`src/rtl/y_mux8_feeder_pkg.sv`:
```
// Shared constants and state encoding for the y_mux8_feeder operand stage.
package y_mux8_feeder_pkg;
   localparam int NWORDS = 8;
   localparam int PTR_W  = 3;

   typedef enum logic [1:0] {
      LOAD = 2'd0,
      SCAN = 2'd1,
      DONE = 2'd2
   } state_t;
endpackage

```
`src/rtl/y_mux8_feeder_word_reg.sv`:
```
// Single SIZE-bit operand holding register with synchronous clear and load enable.
module y_word_reg #(
   parameter int SIZE = 32
) (
   input  logic            clk,
   input  logic            clr,
   input  logic            en,
   input  logic [SIZE-1:0] d,
   output logic [SIZE-1:0] q
);
   logic [SIZE-1:0] q_q;
   logic [SIZE-1:0] q_d;

   // Next value: capture d when enabled, otherwise hold.
   always_comb begin
      q_d = q_q;
      if (en) begin
         q_d = d;
      end
   end

   // Register with clear taking priority over load.
   always_ff @(posedge clk) begin
      if (clr) begin
         q_q <= '0;
      end else begin
         q_q <= q_d;
      end
   end

   assign q = q_q;
endmodule

```
`src/rtl/y_mux8_feeder.sv`:
```
// Operand feeder for yMux8to1: loads eight words serially, then walks the
// mux select through 0..7 one accepted beat at a time, then pulses done.
module y_mux8_feeder
   import y_mux8_feeder_pkg::*;
#(
   parameter int SIZE = 32
) (
   input  logic            clk,
   input  logic            reset,
   input  logic            in_valid,
   output logic            in_ready,
   input  logic [SIZE-1:0] in_data,
   output logic [SIZE-1:0] a0,
   output logic [SIZE-1:0] a1,
   output logic [SIZE-1:0] a2,
   output logic [SIZE-1:0] a3,
   output logic [SIZE-1:0] a4,
   output logic [SIZE-1:0] a5,
   output logic [SIZE-1:0] a6,
   output logic [SIZE-1:0] a7,
   output logic [2:0]      c,
   output logic            sel_valid,
   input  logic            sel_ready,
   output logic            done
);
   state_t             state_q, state_d;
   logic [PTR_W-1:0]   wr_ptr_q, wr_ptr_d;
   logic [PTR_W-1:0]   c_q, c_d;
   logic               load_hs;
   logic [SIZE-1:0]    word_q [NWORDS];

   // All handshake-side outputs decode straight from the state register.
   assign in_ready  = (state_q == LOAD);
   assign sel_valid = (state_q == SCAN);
   assign done      = (state_q == DONE);
   assign c         = c_q;
   assign load_hs   = in_ready && in_valid;

   // One holding register per operand; only the slot at wr_ptr loads.
   for (genvar i = 0; i < NWORDS; i++) begin : g_word
      y_word_reg #(.SIZE(SIZE)) u_word (
         .clk (clk),
         .clr (reset),
         .en  (load_hs && (wr_ptr_q == PTR_W'(i))),
         .d   (in_data),
         .q   (word_q[i])
      );
   end

   assign a0 = word_q[0];
   assign a1 = word_q[1];
   assign a2 = word_q[2];
   assign a3 = word_q[3];
   assign a4 = word_q[4];
   assign a5 = word_q[5];
   assign a6 = word_q[6];
   assign a7 = word_q[7];

   // Next-state, write pointer and select counter.
   always_comb begin
      state_d  = state_q;
      wr_ptr_d = wr_ptr_q;
      c_d      = c_q;
      case (state_q)
         LOAD: begin
            if (in_valid) begin
               wr_ptr_d = wr_ptr_q + 1'b1;
               if (wr_ptr_q == PTR_W'(NWORDS - 1)) begin
                  state_d = SCAN;
                  c_d     = '0;
               end
            end
         end
         SCAN: begin
            if (sel_ready) begin
               if (c_q == PTR_W'(NWORDS - 1)) begin
                  state_d = DONE;
                  c_d     = '0;
               end else begin
                  c_d = c_q + 1'b1;
               end
            end
         end
         DONE: begin
            state_d = LOAD;
         end
         default: begin
            state_d = LOAD;
         end
      endcase
   end

   // Control registers; reset discards any partial load or scan.
   always_ff @(posedge clk) begin
      if (reset) begin
         state_q  <= LOAD;
         wr_ptr_q <= '0;
         c_q      <= '0;
      end else begin
         state_q  <= state_d;
         wr_ptr_q <= wr_ptr_d;
         c_q      <= c_d;
      end
   end
endmodule

```
`config.mk`:
```
export PLATFORM = ihp-sg13g2
export DESIGN_NAME = y_mux8_feeder
export DESIGN_NICKNAME = d
export VERILOG_FILES = /design/src/rtl/y_mux8_feeder_pkg.sv /design/src/rtl/y_mux8_feeder_word_reg.sv /design/src/rtl/y_mux8_feeder.sv
export SDC_FILE = /design/constraint.sdc
export NUM_CORES = 1
export LEC_CHECK = 0
export ABC_AREA = 0
export BUFFER_PORTS_ARGS = -buffer_cell sg13g2_buf_4
export CAP_MARGIN = 40
export CORE_MARGIN = 25
export CORE_UTILIZATION = 49
export DETAILED_ROUTE_END_ITERATION = 12
export GPL_TIMING_DRIVEN = 1
export PLACE_DENSITY = 0.79
export SYNTH_ARGS = -nofsm -noshare
export SYNTH_HDL_FRONTEND = slang
export SYNTH_SLANG_ARGS = --single-unit
```
`constraint.sdc`:
```
create_clock -name clk -period 1.15 [get_ports clk]
set_clock_uncertainty 0.15 [all_clocks]
set_input_delay 0.23 -clock clk [delete_from_list [all_inputs] [get_ports clk]]
set_output_delay 0.23 -clock clk [all_outputs]
set_load 0.01 [all_outputs]
```
After elaboration in Yosys (flattened, before gate mapping):

Index checks and enable logic that the tools add are counted.

* register bits after elaboration: 264
* input port bits: 36
* logic and storage cells: 52

* reductions and logical operators: 15
* eq/ne operators: 14
* $add $sub $neg: 2
* muxes and demuxes: 10

Operators by type and width (number)
* == test 3 bit, second input constant: 5
* two-way mux 3 bit: 4
* logical AND 1 bit: 9
* two-way mux 2 bit: 4
* AND reduction 4 bit: 2
* adder 3 x 1 -> 3 bit, second input constant: 2
* == test 3 x 2 -> 1 bit, second input constant: 2
* != test 2 x 1 -> 1 bit, second input constant: 3
* case mux 3 bit (2 select lines): 1
* case mux 2 bit (2 select lines): 1
* == test 3 x 1 -> 1 bit, second input constant: 1
* logical NOT 3 bit: 1
* == test 2 x 1 -> 1 bit, second input constant: 1
* == test 2 bit, second input constant: 1
* logical NOT 2 bit: 1
* != test 2 bit, second input constant: 1
* AND reduction 2 bit: 1
* nonzero test 2 bit: 1

Depth between registers and ports, before layout:

Gate-level depths: netlist of run 1.

* depth after elaboration: 4
* gate-level depth with buffers: 9
* mapped depth without buffers: 4

By module:

Synthesis of run 1 repeated with hierarchy kept, for this count alone.

* cell total of the unflattened synthesis: 1177
* area total of the unflattened synthesis: 23525.5 um^2

Modules (own cells, without submodules)
* y_word_reg: instances 8, area each 2834.1 um^2, cells an instance 140, sequential area each 1567.6 um^2
* y_mux8_feeder: instances 1, area each 852.8 um^2, cells an instance 57, sequential area each 391.9 um^2

Least setup slack after synthesis of run 1:

Ideal clock, no wire load.

* path kind: input to register
* start: input in_valid
* end: register g_word[3].u_word.q_q[10]
* path buffers: 4
* arrival time: 0.854 ns
* slack: 0.020 ns
* required time: 0.875 ns
* cell stages on the path: 8
* cells stage by stage: nor2b_2 > buf_8 > nand4_1 > buf_2 > buf_16 > buf_16 > nand3b_1 > o21ai_1

* word-level cells in the longest chain between the ends: 2

Ends and longest elaborated chain
* from (decl): RTL line y_mux8_feeder.sv:10 `input logic in_valid,`
* logical AND 1 bit: RTL line y_mux8_feeder.sv:37 `assign load_hs = in_ready && in_valid;`
* logical AND 1 bit: RTL line y_mux8_feeder.sv:44 `.en (load_hs && (wr_ptr_q == PTR_W'(i))),`
* to (signal assigned): RTL line y_mux8_feeder_word_reg.sv:27 `q_q <= q_d;`
* to (decl): RTL line y_mux8_feeder_word_reg.sv:11 `logic [SIZE-1:0] q_q;`

No other way between the ends.
A chain may end at the register's enable or synchronous reset.

Worst setup path in the final report of run 1:

* start: register wr_ptr_q[0]
* end: register g_word[2].u_word.q_q[8]

* word-level cells in the longest chain between the ends: 2

Ends and longest elaborated chain
* from (decl): RTL line y_mux8_feeder.sv:27 `logic [PTR_W-1:0] wr_ptr_q, wr_ptr_d;`
* from (signal assigned): RTL line y_mux8_feeder.sv:101 `wr_ptr_q <= wr_ptr_d;`
* == test 3 x 2 -> 1 bit: RTL line y_mux8_feeder.sv:44
* logical AND 1 bit: RTL line y_mux8_feeder.sv:44
* to (signal assigned): RTL line y_mux8_feeder_word_reg.sv:27
* to (decl): RTL line y_mux8_feeder_word_reg.sv:11

No other way between the ends.

==> tab_implementation.tex, run 1 <==
\begin{tabular}{lr}
\hline
Metric & Value \\
\hline
\multicolumn{2}{l}{\textbf{Power and ir drop}} \\
Total power & 22.7 mW \\
Fraction of power spent switching nets & 0.160 \\
Clock power frac & 0.372 \\
Power per cell area & 700 mW/mm2 \\
Switching power & 3.64 mW \\
Maximum vdd ir drop & 9.95 mV \\
Sequential share of power & 0.562 \\
Share of total power in combinational logic & 0.067 \\
Static power due to leakage & 948 nW \\
Cell-internal power & 19.1 mW \\
\multicolumn{2}{l}{\textbf{Timing}} \\
Peak clock frequency supported by timing & 745 MHz \\
WHS & 0.0649 ns \\
Worst Max-Slew Pin Slew & 0.180 ns \\
Number of max-fanout violations in the final report & 0 \\
Slew Limit Fails & 0 \\
Hold violation total from the final report & 0 \\
Post-route worst setup slack & -0.192 ns \\
Max-slew headroom at the worst pin & 0.928 \\
Share of the clock period used by the worst path & 1.17 \\
Setup violation total in the final timing report & 255 \\
Time the final worst path needs with I/O delays and setup & 1.34 ns \\
Post-Route Setup TNS & -13.59 ns \\
Setup repair after global routing missed its margin & yes \\
\multicolumn{2}{l}{\textbf{Worst setup path}} \\
Launching element type of the critical path & flop \\
Required time at the worst-slack endpoint & 1.16 ns \\
Cell depth of the worst flop-to-flop path & 9 \\
Startpoint of the lowest-slack register-to-register path & wr\_ptr\_q[0] \\
Endpoint class of the critical path & flop \\
Type of the setup path with the least slack & flop to flop \\
Largest fanout on the critical path & 6 \\
Endpoint of the lowest-slack register-to-register path & g\_word[2].u\_word.q[8] \\
Flop-to-flop setup slack & -0.19 ns \\
Data arrival at the endpoint of the critical path & 1.35 ns \\
\multicolumn{2}{l}{\textbf{Clocking}} \\
Sinks on Clock Net & 264 \\
Latest clock arrival within the worst-skew pair & 0.31 ns \\
Level count of the clock H-tree & 3 \\
Inserted Clock Buffers & 42 \\
Clock root cell & sg13g2\_buf\_8 \\
Clock-pin slew on the worst setup and hold paths & 0.03 ns \\
TritonCTS clock tree & built \\
Bufs on Longest Clock Path & 3 \\
\multicolumn{2}{l}{\textbf{Synthesis}} \\
Synthesized instance count & 986 \\
Multiplexer area fraction after synthesis & 0 \\
Share of the synthesized area in compound gates (AO/OA/AOI/OAI) & 0.113 \\
Sequential share of the synthesized area & 0.617 \\
Total of flip-flops plus latches after synthesis & 264 \\
Cell area after synthesis & 0.0209 mm2 \\
Post-synthesis cell type with the largest combined area & sg13g2\_dfrbpq\_1 \\
Largest family of logic cells by synthesized area & simple AND/OR/NAND/NOR gates \\
Number of warning messages in the yosys log & 1 \\
Synthesized-area fraction occupied by and/or/nand/nor cells & 0.185 \\
Unique cell type count in the Yosys netlist & 23 \\
Post-synthesis xor/xnor area fraction & 0.00208 \\
Biggest area contributors in the synthesized netlist & sg13g2\_dfrbpq\_1 62\%, sg13g2\_nand3b\_1 16\%, sg13g2\_o21ai\_1 11\%, sg13g2\_buf\_4 2.7\%, sg13g2\_buf\_16 2.2\% \\
Synthesized area per cell & 21.2 um2 \\
Area share of the leading cell type in the synthesized netlist & 0.617 \\
\multicolumn{2}{l}{\textbf{Layout}} \\
Final nets & 1746 \\
Fraction of layout cells with a size suffix above 1 & 0.318 \\
Final cell utilization of the core & 0.773 \\
Most common cell after layout, fill and taps aside & sg13g2\_buf\_4 \\
Growth of design area from synthesis to finish & 55.1\% \\
Post-route insts no fill & 1715 \\
Post-route standard cell area excluding fillers & 0.0325 mm2 \\
Most frequent cells in the layout & 342 x sg13g2\_buf\_4, 264 x sg13g2\_tiehi, 259 x sg13g2\_dfrbpq\_1 \\
Total inserted antenna cells & 0 \\
\multicolumn{2}{l}{\textbf{Die}} \\
Die boundary width & 257 um \\
Starting Density & 0.498 \\
Overall die area & 0.0659 mm2 \\
I/O pin cnt & 298 \\
Tap cells & 0 \\
Core box area & 0.0420 mm2 \\
Number of rows in the core area & 54 \\
Vert. Die Dim & 257 um \\
\multicolumn{2}{l}{\textbf{Placement}} \\
Count of input and output buffers & 297 \\
Placed Cells & 1639 \\
Worst slack at placement & -0.515 ns \\
DPL Wire Length & 42900 um \\
Placer's final routability congestion estimate & 0.571 \\
Placement Cell Area & 0.0283 mm2 \\
\multicolumn{2}{l}{\textbf{Global route}} \\
Largest net degree at the start of global routing & 9 \\
First-pass GRT wire length & 79400 um \\
GRT Resource Usage Total & 0.108 \\
Initial antenna violation count & 0 \\
Vias in the first global route & 9841 \\
Congestion Overflow GR & 0 \\
\multicolumn{2}{l}{\textbf{Status}} \\
Run status & finished with violations \\
Violations in the final reports & negative setup slack \\
\multicolumn{2}{l}{\textbf{Worst hold path}} \\
Hold path endpoint & g\_word[7].u\_word.q[28] \\
Classification of the worst-slack hold path & input port to flop \\
Min-delay src & in\_data[28] \\
Hold Path Depth & 4 \\
\multicolumn{2}{l}{\textbf{Detailed routing}} \\
Via count & 9989 \\
Mean number of vias per cell & 5.82 \\
Pre-antenna DRT Iters & 5 \\
Remaining antenna violation count & 0 \\
Final wirelength & 59700 um \\
First DRT Iteration DRCs & 776 \\
Residual DRC & 0 \\
WL/cell & 34.8 um \\
\multicolumn{2}{l}{\textbf{Run}} \\
Number of maximum-capacitance constraint violations & 0 \\
\hline
\end{tabular}
==> sequential cells by signal, summed over array words and instances, names as in the netlist <==
signal,cells
c,3
state_q,2
g_word.u_word.q,256
wr_ptr_q,3
==> metal layers <==
metal	track usage	wire, um	vias up
Metal5	0	28	-
Metal4	0.00132	2160	2
Metal3	0.162	24200	255
Metal2	0.280	33300	4855
Metal1	-	-	4877
==> power groups by stage <==
stage | Clock (mW) | Sequential (mW) | Combinational [mW]
after CTS | 8.42 | 12.8 | 1.38
after global routing | 8.77 | 12.8 | 1.62
after detailed placement | 0 | 12.9 | 1.29
after floorplan | 0 | 12.9 | 0.623
final | 8.45 | 12.8 | 1.52
after global placement | 0 | 12.9 | 1.27
==> logic make-up (layout without fill, tap and decap cells) <==
kind of cell | after synthesis | after routing
AO/OA/AOI/OAI | 261 | 261
XOR/XNOR | 3 | 3
buffers and inverters | 132 | 598
flip-flops | 264 | 264
other | 1 | 264
AND/OR/NAND/NOR | 325 | 325
==> cell type report <==
class / instances / area, um2
clock buffers: 49 / 2030
fillers: 1524 / 9540
inverters: 3 / 29.0
multi-input cells: 589 / 6320
flip-flops and latches: 264 / 12900
tie cells: 264 / 1920
repair buffers: 546 / 9250
==> synthesized netlist by cell type, drive strengths merged <==
library cell / n
nand2b: 33
nor4: 1
nand3b: 257
tiehi: 1
buf: 129
o21ai: 257
nand2: 4
a21oi: 4
nor2b: 7
nor2: 6
nand4: 3
xnor2: 1
nor3: 4
xor2: 2
nand3: 10
inv: 3
dfrbpq: 264
==> critical path, cell delays in order (launching register included) <==
cell             delay [ns]
sg13g2_dfrbpq_2        0.21
sg13g2_buf_2           0.09
sg13g2_nor2b_2         0.04
sg13g2_buf_1           0.07
sg13g2_nand3_1         0.05
sg13g2_buf_4           0.12
sg13g2_buf_16          0.10
sg13g2_buf_16          0.08
sg13g2_nand3b_1        0.16
sg13g2_o21ai_1         0.12
==> worst max-delay path by stage <==
stage                 from                     end  slack, ns  cells after the start
6_report       wr_ptr_q[0]   g_word[2].u_word.q[8]      -0.19                      9
2_1_floorplan     in_valid  g_word[3].u_word.q[10]       0.02                      8
3_5_place_dp         reset  g_word[2].u_word.q[11]      -0.51                      8
5_1_grt        wr_ptr_q[0]   g_word[2].u_word.q[8]      -0.26                      9
3_3_place_gp      in_valid   g_word[0].u_word.q[5]      -0.35                      7
4_1_cts         state_q[1]                    done      -0.04                      3
==> timing repair <==
action	in CTS	in global routing
setup buffers	13	17
endpoints found under the hold margin	1	0
pin swaps	13	53
hold buffers	1	0
gates resized for setup	80	91
setup endpoints to repair	191	256
Power figures use the tool's default switching activity.
==> run 2: changes to the inputs <==
CORE_MARGIN = 20   (was 25)
RECOVER_POWER = 25   (was not set)
==> run 2 against run 1 <==
Net effect: the run still ends with negative setup slack unresolved; routed wire length shrank 5.1%; worst setup slack gained 0.044 ns; count of clock-buffer cells in the layout is the same; critical endpoint is now c[1]; first-iteration DRC count grew 4.5%; utilization grew 0.70 points; critical path type unchanged.
==> tab_implementation.tex, run 2 (same netlist as run 1, synthesis figures left out) <==
\begin{tabular}{lr}
\hline
Metric & Value \\
\hline
\multicolumn{2}{l}{\textbf{Status}} \\
Run status & finished with violations \\
Violations in the final reports & negative setup slack \\
\multicolumn{2}{l}{\textbf{Timing}} \\
Number of max-fanout violations in the final report & 0 (unchanged) \\
Max-slew headroom at the worst pin & 0.920 (-0.00788) \\
Time the final worst path needs with I/O delays and setup & 1.30 ns (-0.0441 ns) \\
Slew Limit Fails & 0 (unchanged) \\
Peak clock frequency supported by timing & 770 MHz (+3.4\%) \\
Setup violation total in the final timing report & 261 (+2.4\%) \\
Hold violation total from the final report & 0 (unchanged) \\
Setup repair after global routing missed its margin & yes \\
Share of the clock period used by the worst path & 1.13 (-0.0383) \\
Post-route worst setup slack & -0.148 ns (+0.0441 ns) \\
WHS & 0.0643 ns (-0.000539 ns) \\
Post-Route Setup TNS & -14.08 ns (-0.486 ns) \\
Worst Max-Slew Pin Slew & 0.200 ns (+0.0198 ns) \\
\multicolumn{2}{l}{\textbf{Global route}} \\
First-pass GRT wire length & 78500 um (-1.2\%) \\
Vias in the first global route & 9679 (-1.6\%) \\
Initial antenna violation count & 0 (unchanged) \\
Congestion Overflow GR & 0 (unchanged) \\
Largest net degree at the start of global routing & 9 (unchanged) \\
GRT Resource Usage Total & 0.114 (+0.00631) \\
\multicolumn{2}{l}{\textbf{Worst setup path}} \\
Data arrival at the endpoint of the critical path & 1.29 ns (-0.06 ns) \\
Endpoint of the lowest-slack register-to-register path & c[1] \\
Capture point of the critical path & c[1] \\
Largest fanout on the critical path & 4 (-2) \\
Start point of the critical path & state\_q[1] \\
Launching element type of the critical path & flop \\
Startpoint of the lowest-slack register-to-register path & state\_q[1] \\
Type of the setup path with the least slack & flop to flop \\
Endpoint class of the critical path & flop \\
Flop-to-flop setup slack & -0.15 ns (+0.04 ns) \\
Required time at the worst-slack endpoint & 1.14 ns (-0.02 ns) \\
Cell depth of the worst flop-to-flop path & 6 (-3) \\
\multicolumn{2}{l}{\textbf{Layout}} \\
Fraction of layout cells with a size suffix above 1 & 0.271 (-0.0473) \\
Final nets & 1743 (-0.17\%) \\
Most common cell after layout, fill and taps aside & sg13g2\_buf\_4 \\
Growth of design area from synthesis to finish & 54.0\% \\
Max FFs per register & 256 (unchanged) \\
Most frequent cells in the layout & 271 x sg13g2\_buf\_4, 264 x sg13g2\_tiehi, 261 x sg13g2\_dfrbpq\_1 \\
Total inserted antenna cells & 0 (unchanged) \\
Post-route standard cell area excluding fillers & 0.0323 mm2 (-0.73\%) \\
\multicolumn{2}{l}{\textbf{Power and ir drop}} \\
Power per cell area & 706 mW/mm2 (+0.92\%) \\
Switching power & 3.61 mW (-0.90\%) \\
Sequential share of power & 0.561 (about the same) \\
Share of total power in combinational logic & 0.070 (+0.003) \\
Maximum vdd ir drop & 10.7 mV (+7.7\%) \\
Fraction of power spent switching nets & 0.158 (-0.00172) \\
Clock power frac & 0.370 (-0.002) \\
Total power & 22.8 mW (+0.18\%) \\
Cell-internal power & 19.2 mW (+0.38\%) \\
Static power due to leakage & 908 nW (-4.2\%) \\
\multicolumn{2}{l}{\textbf{Clocking}} \\
Inserted Clock Buffers & 42 (unchanged) \\
Clock-pin slew on the worst setup and hold paths & 0.03 ns (about the same) \\
Level count of the clock H-tree & 3 (unchanged) \\
Latest clock arrival within the worst-skew pair & 0.30 ns (about the same) \\
Sinks on Clock Net & 264 (unchanged) \\
Bufs on Longest Clock Path & 3 (unchanged) \\
Clock root cell & sg13g2\_buf\_8 \\
TritonCTS clock tree & built \\
\multicolumn{2}{l}{\textbf{Worst hold path}} \\
Classification of the worst-slack hold path & input port to flop \\
Hold Path Depth & 4 (unchanged) \\
\multicolumn{2}{l}{\textbf{Detailed routing}} \\
WL/cell & 33.1 um (-5.0\%) \\
Mean number of vias per cell & 5.80 (-0.45\%) \\
Metal3 WL post-DR & 23500 um (-2.8\%) \\
Residual DRC & 0 (unchanged) \\
Final wirelength & 56600 um (-5.1\%) \\
Remaining antenna violation count & 0 (unchanged) \\
First DRT Iteration DRCs & 811 (+4.5\%) \\
Length of routed wiring on Metal2 & 30600 um (-8.1\%) \\
Via count & 9927 (-0.62\%) \\
Pre-antenna DRT Iters & 5 (unchanged) \\
Routed wire length on Metal4 & 2490 um (+15\%) \\
\multicolumn{2}{l}{\textbf{Die}} \\
Number of rows in the core area & 53 (-1.9\%) \\
Overall die area & 0.0609 mm2 (-7.6\%) \\
Starting Density & 0.507 (+0.00822) \\
Vert. Die Dim & 247 um (-3.9\%) \\
I/O pin cnt & 298 (unchanged) \\
Die boundary width & 247 um (-3.9\%) \\
Core box area & 0.0414 mm2 (-1.6\%) \\
Tap cells & 0 (unchanged) \\
\multicolumn{2}{l}{\textbf{Placement}} \\
DPL Wire Length & 41500 um (-3.5\%) \\
Placement Cell Area & 0.0280 mm2 (-0.73\%) \\
Placer's final routability congestion estimate & 0.573 (+0.35\%) \\
Worst slack at placement & -0.257 ns (+0.257 ns) \\
Count of input and output buffers & 297 (unchanged) \\
\multicolumn{2}{l}{\textbf{Run}} \\
Number of maximum-capacitance constraint violations & 0 (unchanged) \\
\hline
\end{tabular}
## run 2: layout make-up
| cell class | instances | area [um2] |
|---|---|---|
| tie | 264 | 1920 |
| inverter | 3 | 16.3 |
| multi-input combinational | 589 | 6320 |
| fill | 1492 | 9100 |
| timing repair buffer | 543 | 9040 |
| sequential | 264 | 12900 |
| clock buffer | 49 | 2030 |
## run 2: worst min-delay path by stage
stage | from | end | slack (ns)
6_report | in_data[11] | g_word[4].u_word.q[11] | 0.06
3_5_place_dp | g_word[5].u_word.q[16] | g_word[5].u_word.q[16] | 0.14
2_1_floorplan | g_word[3].u_word.q[22] | g_word[3].u_word.q[22] | 0.15
5_1_grt | in_data[16] | g_word[4].u_word.q[16] | 0.04
3_3_place_gp | g_word[3].u_word.q[11] | g_word[3].u_word.q[11] | 0.14
4_1_cts | in_data[11] | g_word[4].u_word.q[11] | 0.04
## run 2: power groups by stage
stage	logic (mW)	clock network (mW)	registers, mW
final	1.59	8.42	12.8
after global routing	1.69	8.78	12.8
after CTS	1.45	8.43	12.8
after detailed placement	1.26	0	12.9
after global placement	1.23	0	12.9
after floorplan	0.623	0	12.9
## run 2: metrics by stage
step | cells | utilization
floorplan | 1249 | -
global placement | 1629 | 0.678
detailed placement | 1631 | 0.678
CTS | 1700 | 0.756
global route | 1712 | 0.780
finish | 1712 | 0.780
## run 2: timing repair
item,CTS,global route
gates resized for setup,97,87
setup buffers,18,12
endpoints found under the hold margin,2,0
pin swaps,37,44
hold buffers,2,0
endpoints found under the setup margin,180,251
## run 2: worst max-delay path, stage by stage (launching register included)
cell and delay, ns:
sg13g2_dfrbpq_2 0.20, sg13g2_buf_8 0.09, sg13g2_buf_1 0.08, sg13g2_nand3b_1 0.21
sg13g2_nor2_1 0.11, sg13g2_xnor2_1 0.11, sg13g2_nor3_1 0.18
## run 2: metal layers
| metal | track usage | vias to the layer above | part of all wire |
|---|---|---|---|
| Metal2 | 0.293 | 4669 | 0.54 |
| Metal3 | 0.172 | 367 | 0.41 |
| Metal4 | 0.00414 | 8 | 0.044 |
| Metal5 | 0 | - | 0.00023 |
| Metal1 | - | 4883 | - |
==> run 3: changes to the inputs <==
ABC_AREA = 1   (was 0)
PLACE_DENSITY = 0.78   (was 0.79)
==> run 3 against run 2 <==
Net effect: the run still ends with negative setup slack unresolved; maximum frequency down 4.4%; final cell count up 28%; die area increased by 5.9%; register-to-register slack got worse by 0.06 ns; via count is 20% higher; sequential share of layout area decreased by 4.3 points; critical path type unchanged; critical endpoint is now g_word[4].u_word.q[13]; largest power group unchanged; highest routed layer unchanged.
==> tab_implementation.tex, run 3 <==
\begin{tabular}{lr}
\hline
Metric & Value \\
\hline
\multicolumn{2}{l}{\textbf{Timing}} \\
Peak clock frequency supported by timing & 737 MHz (-4.4\%) \\
Max-slew headroom at the worst pin & 0.875 (-0.0458) \\
Worst Max-Slew Pin Slew & 0.314 ns (+0.115 ns) \\
Post-route worst setup slack & -0.207 ns (-0.0591 ns) \\
Hold violation total from the final report & 0 (unchanged) \\
Setup repair after global routing missed its margin & yes \\
WHS & 0.0587 ns (-0.00559 ns) \\
Slew Limit Fails & 0 (unchanged) \\
Number of max-fanout violations in the final report & 0 (unchanged) \\
Post-Route Setup TNS & -39.73 ns (-25.65 ns) \\
Share of the clock period used by the worst path & 1.18 (+0.0514) \\
Setup violation total in the final timing report & 265 (+1.5\%) \\
Time the final worst path needs with I/O delays and setup & 1.36 ns (+0.0591 ns) \\
\multicolumn{2}{l}{\textbf{Detailed routing}} \\
Pre-antenna DRT Iters & 5 (unchanged) \\
WL/cell & 28.9 um (-13\%) \\
Residual DRC & 0 (unchanged) \\
First DRT Iteration DRCs & 697 (-14\%) \\
Highest routed metal layer & Metal5 \\
Routed wire length on Metal4 & 3040 um (+22\%) \\
Length of routed wiring on Metal2 & 33700 um (+9.9\%) \\
Remaining antenna violation count & 0 (unchanged) \\
Metal3 WL post-DR & 26700 um (+13\%) \\
Mean number of vias per cell & 5.42 (-6.6\%) \\
Via count & 11900 (+20\%) \\
Final wirelength & 63400 um (+12\%) \\
\multicolumn{2}{l}{\textbf{Synthesis}} \\
Unique cell type count in the Yosys netlist & 21 (-8.7\%) \\
Post-synthesis cell type with the largest combined area & sg13g2\_dfrbpq\_1 \\
Area share of the leading cell type in the synthesized netlist & 0.577 (-0.0407) \\
Most frequently used flop master after synthesis & sg13g2\_dfrbpq\_1 \\
Leading post-synthesis cells by instance count & 363 x sg13g2\_nor2\_1, 264 x sg13g2\_dfrbpq\_1, 237 x sg13g2\_nand2\_1 \\
Number of warning messages in the yosys log & 1 (unchanged) \\
Sequential share of the synthesized area & 0.577 (-0.0407) \\
Synthesized instance count & 1399 (+42\%) \\
Synthesized area per cell & 16.0 um2 (-25\%) \\
Most frequently used cell type in the post-synthesis netlist & sg13g2\_nor2\_1 \\
Total of flip-flops plus latches after synthesis & 264 (unchanged) \\
Cell area after synthesis & 0.0224 mm2 (+7.1\%) \\
Biggest area contributors in the synthesized netlist & sg13g2\_dfrbpq\_1 58\%, sg13g2\_nor2\_1 12\%, sg13g2\_nand2\_1 7.7\%, sg13g2\_nand4\_1 4.7\%, sg13g2\_nor2b\_1 4.0\% \\
\multicolumn{2}{l}{\textbf{Global route}} \\
GRT Resource Usage Total & 0.121 (+0.00685) \\
Initial antenna violation count & 0 (unchanged) \\
Largest net degree at the start of global routing & 9 (unchanged) \\
Vias in the first global route & 11700 (+21\%) \\
First-pass GRT wire length & 89500 um (+14\%) \\
Congestion Overflow GR & 0 (unchanged) \\
\multicolumn{2}{l}{\textbf{Clocking}} \\
Inserted Clock Buffers & 42 (unchanged) \\
Clock root cell & sg13g2\_buf\_8 \\
TritonCTS clock tree & built \\
Sinks on Clock Net & 264 (unchanged) \\
Latest clock arrival within the worst-skew pair & 0.30 ns (about the same) \\
Bufs on Longest Clock Path & 3 (unchanged) \\
Level count of the clock H-tree & 3 (unchanged) \\
Clock-pin slew on the worst setup and hold paths & 0.03 ns (about the same) \\
\multicolumn{2}{l}{\textbf{Worst hold path}} \\
Hold Path Depth & 5 (+1) \\
Classification of the worst-slack hold path & input port to flop \\
\multicolumn{2}{l}{\textbf{Die}} \\
I/O pin cnt & 298 (unchanged) \\
Die boundary width & 254 um (+2.9\%) \\
Number of rows in the core area & 55 (+3.8\%) \\
Overall die area & 0.0645 mm2 (+5.9\%) \\
Vert. Die Dim & 254 um (+2.9\%) \\
Core box area & 0.0444 mm2 (+7.4\%) \\
Tap cells & 0 (unchanged) \\
Starting Density & 0.505 (-0.00157) \\
\multicolumn{2}{l}{\textbf{Placement}} \\
Worst slack at placement & -0.272 ns (-0.0151 ns) \\
Placed Cells & 2080 (+28\%) \\
Placement Cell Area & 0.0307 mm2 (+9.4\%) \\
Count of input and output buffers & 297 (unchanged) \\
Placer's final routability congestion estimate & 0.568 (-0.77\%) \\
DPL Wire Length & 45800 um (+10\%) \\
\multicolumn{2}{l}{\textbf{Worst setup path}} \\
Path length in cells of the critical path & 10 (+4) \\
Required time at the worst-slack endpoint & 1.17 ns (+0.03 ns) \\
Number of buffers and inverters on the critical path & 4 (+2) \\
Most frequent cell on the critical path & sg13g2\_nor2\_2 \\
Worst path slowest cell & sg13g2\_dfrbpq\_2 \\
Largest fanout on the critical path & 8 (+4) \\
Largest stage delay, worst path & 0.19 ns (-0.02 ns) \\
Data arrival at the endpoint of the critical path & 1.38 ns (+0.09 ns) \\
Type of the setup path with the least slack & flop to flop \\
Worst-path cell chain & nor2\_2 > buf\_2 > inv\_4 > nor2\_2 > nand2\_2 > buf\_8 > buf\_16 > nor2\_2 > a21oi\_1 > nor2\_1 \\
Launching element type of the critical path & flop \\
Cell family contributing the most delay on the critical path & simple AND/OR/NAND/NOR gates \\
Cell depth of the worst flop-to-flop path & 10 (+4) \\
Endpoint class of the critical path & flop \\
\multicolumn{2}{l}{\textbf{Layout}} \\
Post-route standard cell area excluding fillers & 0.0361 mm2 (+12\%) \\
Max FFs per register & 256 (unchanged) \\
Growth of design area from synthesis to finish & 61.0\% \\
Total inserted antenna cells & 0 (unchanged) \\
Most frequent cells in the layout & 264 x sg13g2\_tiehi, 259 x sg13g2\_dfrbpq\_1, 245 x sg13g2\_buf\_4 \\
Final cell utilization of the core & 0.813 (+0.0330) \\
Fraction of layout cells with a size suffix above 1 & 0.386 (+0.115) \\
Final nets & 2222 (+27\%) \\
Post-route insts no fill & 2191 (+28\%) \\
Most common cell after layout, fill and taps aside & sg13g2\_tiehi \\
\multicolumn{2}{l}{\textbf{Status}} \\
Violations in the final reports & negative setup slack \\
Run status & finished with violations \\
\multicolumn{2}{l}{\textbf{Power and ir drop}} \\
Total power & 23.3 mW (+2.3\%) \\
Static power due to leakage & 915 nW (+0.74\%) \\
Power per cell area & 646 mW/mm2 (-8.6\%) \\
Maximum vdd ir drop & 49.0 mV (+360\%) \\
\multicolumn{2}{l}{\textbf{Run}} \\
Number of maximum-capacitance constraint violations & 0 (unchanged) \\
\hline
\end{tabular}
==> run 3: changes by cell type after synthesis, moves of 10 or more <==
cell | before | now
sg13g2_a21oi_1 | 4 | 69
sg13g2_buf_1 | 59 | 47
sg13g2_buf_16 | 10 | 0
sg13g2_buf_2 | 17 | 39
sg13g2_buf_4 | 39 | 13
sg13g2_inv_1 | 3 | 72
sg13g2_nand2_1 | 4 | 237
sg13g2_nand2b_1 | 33 | 2
sg13g2_nand3b_1 | 257 | 0
sg13g2_nand4_1 | 3 | 96
sg13g2_nor2_1 | 5 | 363
sg13g2_nor2b_1 | 5 | 100
sg13g2_nor3_2 | 0 | 31
sg13g2_o21ai_1 | 257 | 34
==> run 3: cell type report <==
type	count	area [um2]
Inverter	74	425
Clock buffer	49	2030
Sequential cell	264	12900
Timing Repair Buffer	590	9580
Fill cell	1546	8300
Tie cell	264	1920
Multi-Input combinational cell	950	9220
==> run 3: kinds of logic after synthesis <==
group | count (synthesis) | synth area share
buffers and inverters | 184 | 0.0691
other | 1 | 0.000324
and+or+nand+nor | 847 | 0.312
DFF | 264 | 0.577
AOI/OAI and AO/OA | 103 | 0.0417
==> run 3: power breakdown <==
part | internal, mW | total, mW | switching [mW]
registers | 12.8 | 12.9 | 0.120
clock network | 5.61 | 8.47 | 2.86
logic | 0.958 | 1.96 | 1.00
total | 19.3 | 23.3 | 3.98
==> run 3: final timing paths <==
path                                             start                endpoint  slack (ns)
worst max-delay path                        state_q[0]  g_word[4].u_word.q[13]       -0.21
worst min-delay path                         sel_ready                    c[0]        0.06
worst max register to register              state_q[0]  g_word[4].u_word.q[13]       -0.21
worst min register to register  g_word[7].u_word.q[14]  g_word[7].u_word.q[14]        0.13
==> run 3: metal layers <==
metal	vias up	track usage
Metal1	6007	-
Metal2	5455	0.302
Metal3	402	0.188
Metal4	2	0.00603
Metal5	-	0
==> run 3: what timing repair did <==
action | in CTS | in global routing
setup buffers | 21 | 12
pin swaps | 37 | 96
hold buffers | 32 | 0
setup endpoints to repair | 260 | 265
hold endpoints to repair | 64 | 0
resized for setup | 128 | 349
==> run 3: worst register-to-register path: cells and delay by family, from the launching register on <==
family,cells,stage delay (ns)
compound gates,1,0.05
simple gates,5,0.45
buf+inv,4,0.39
flops,1,0.19
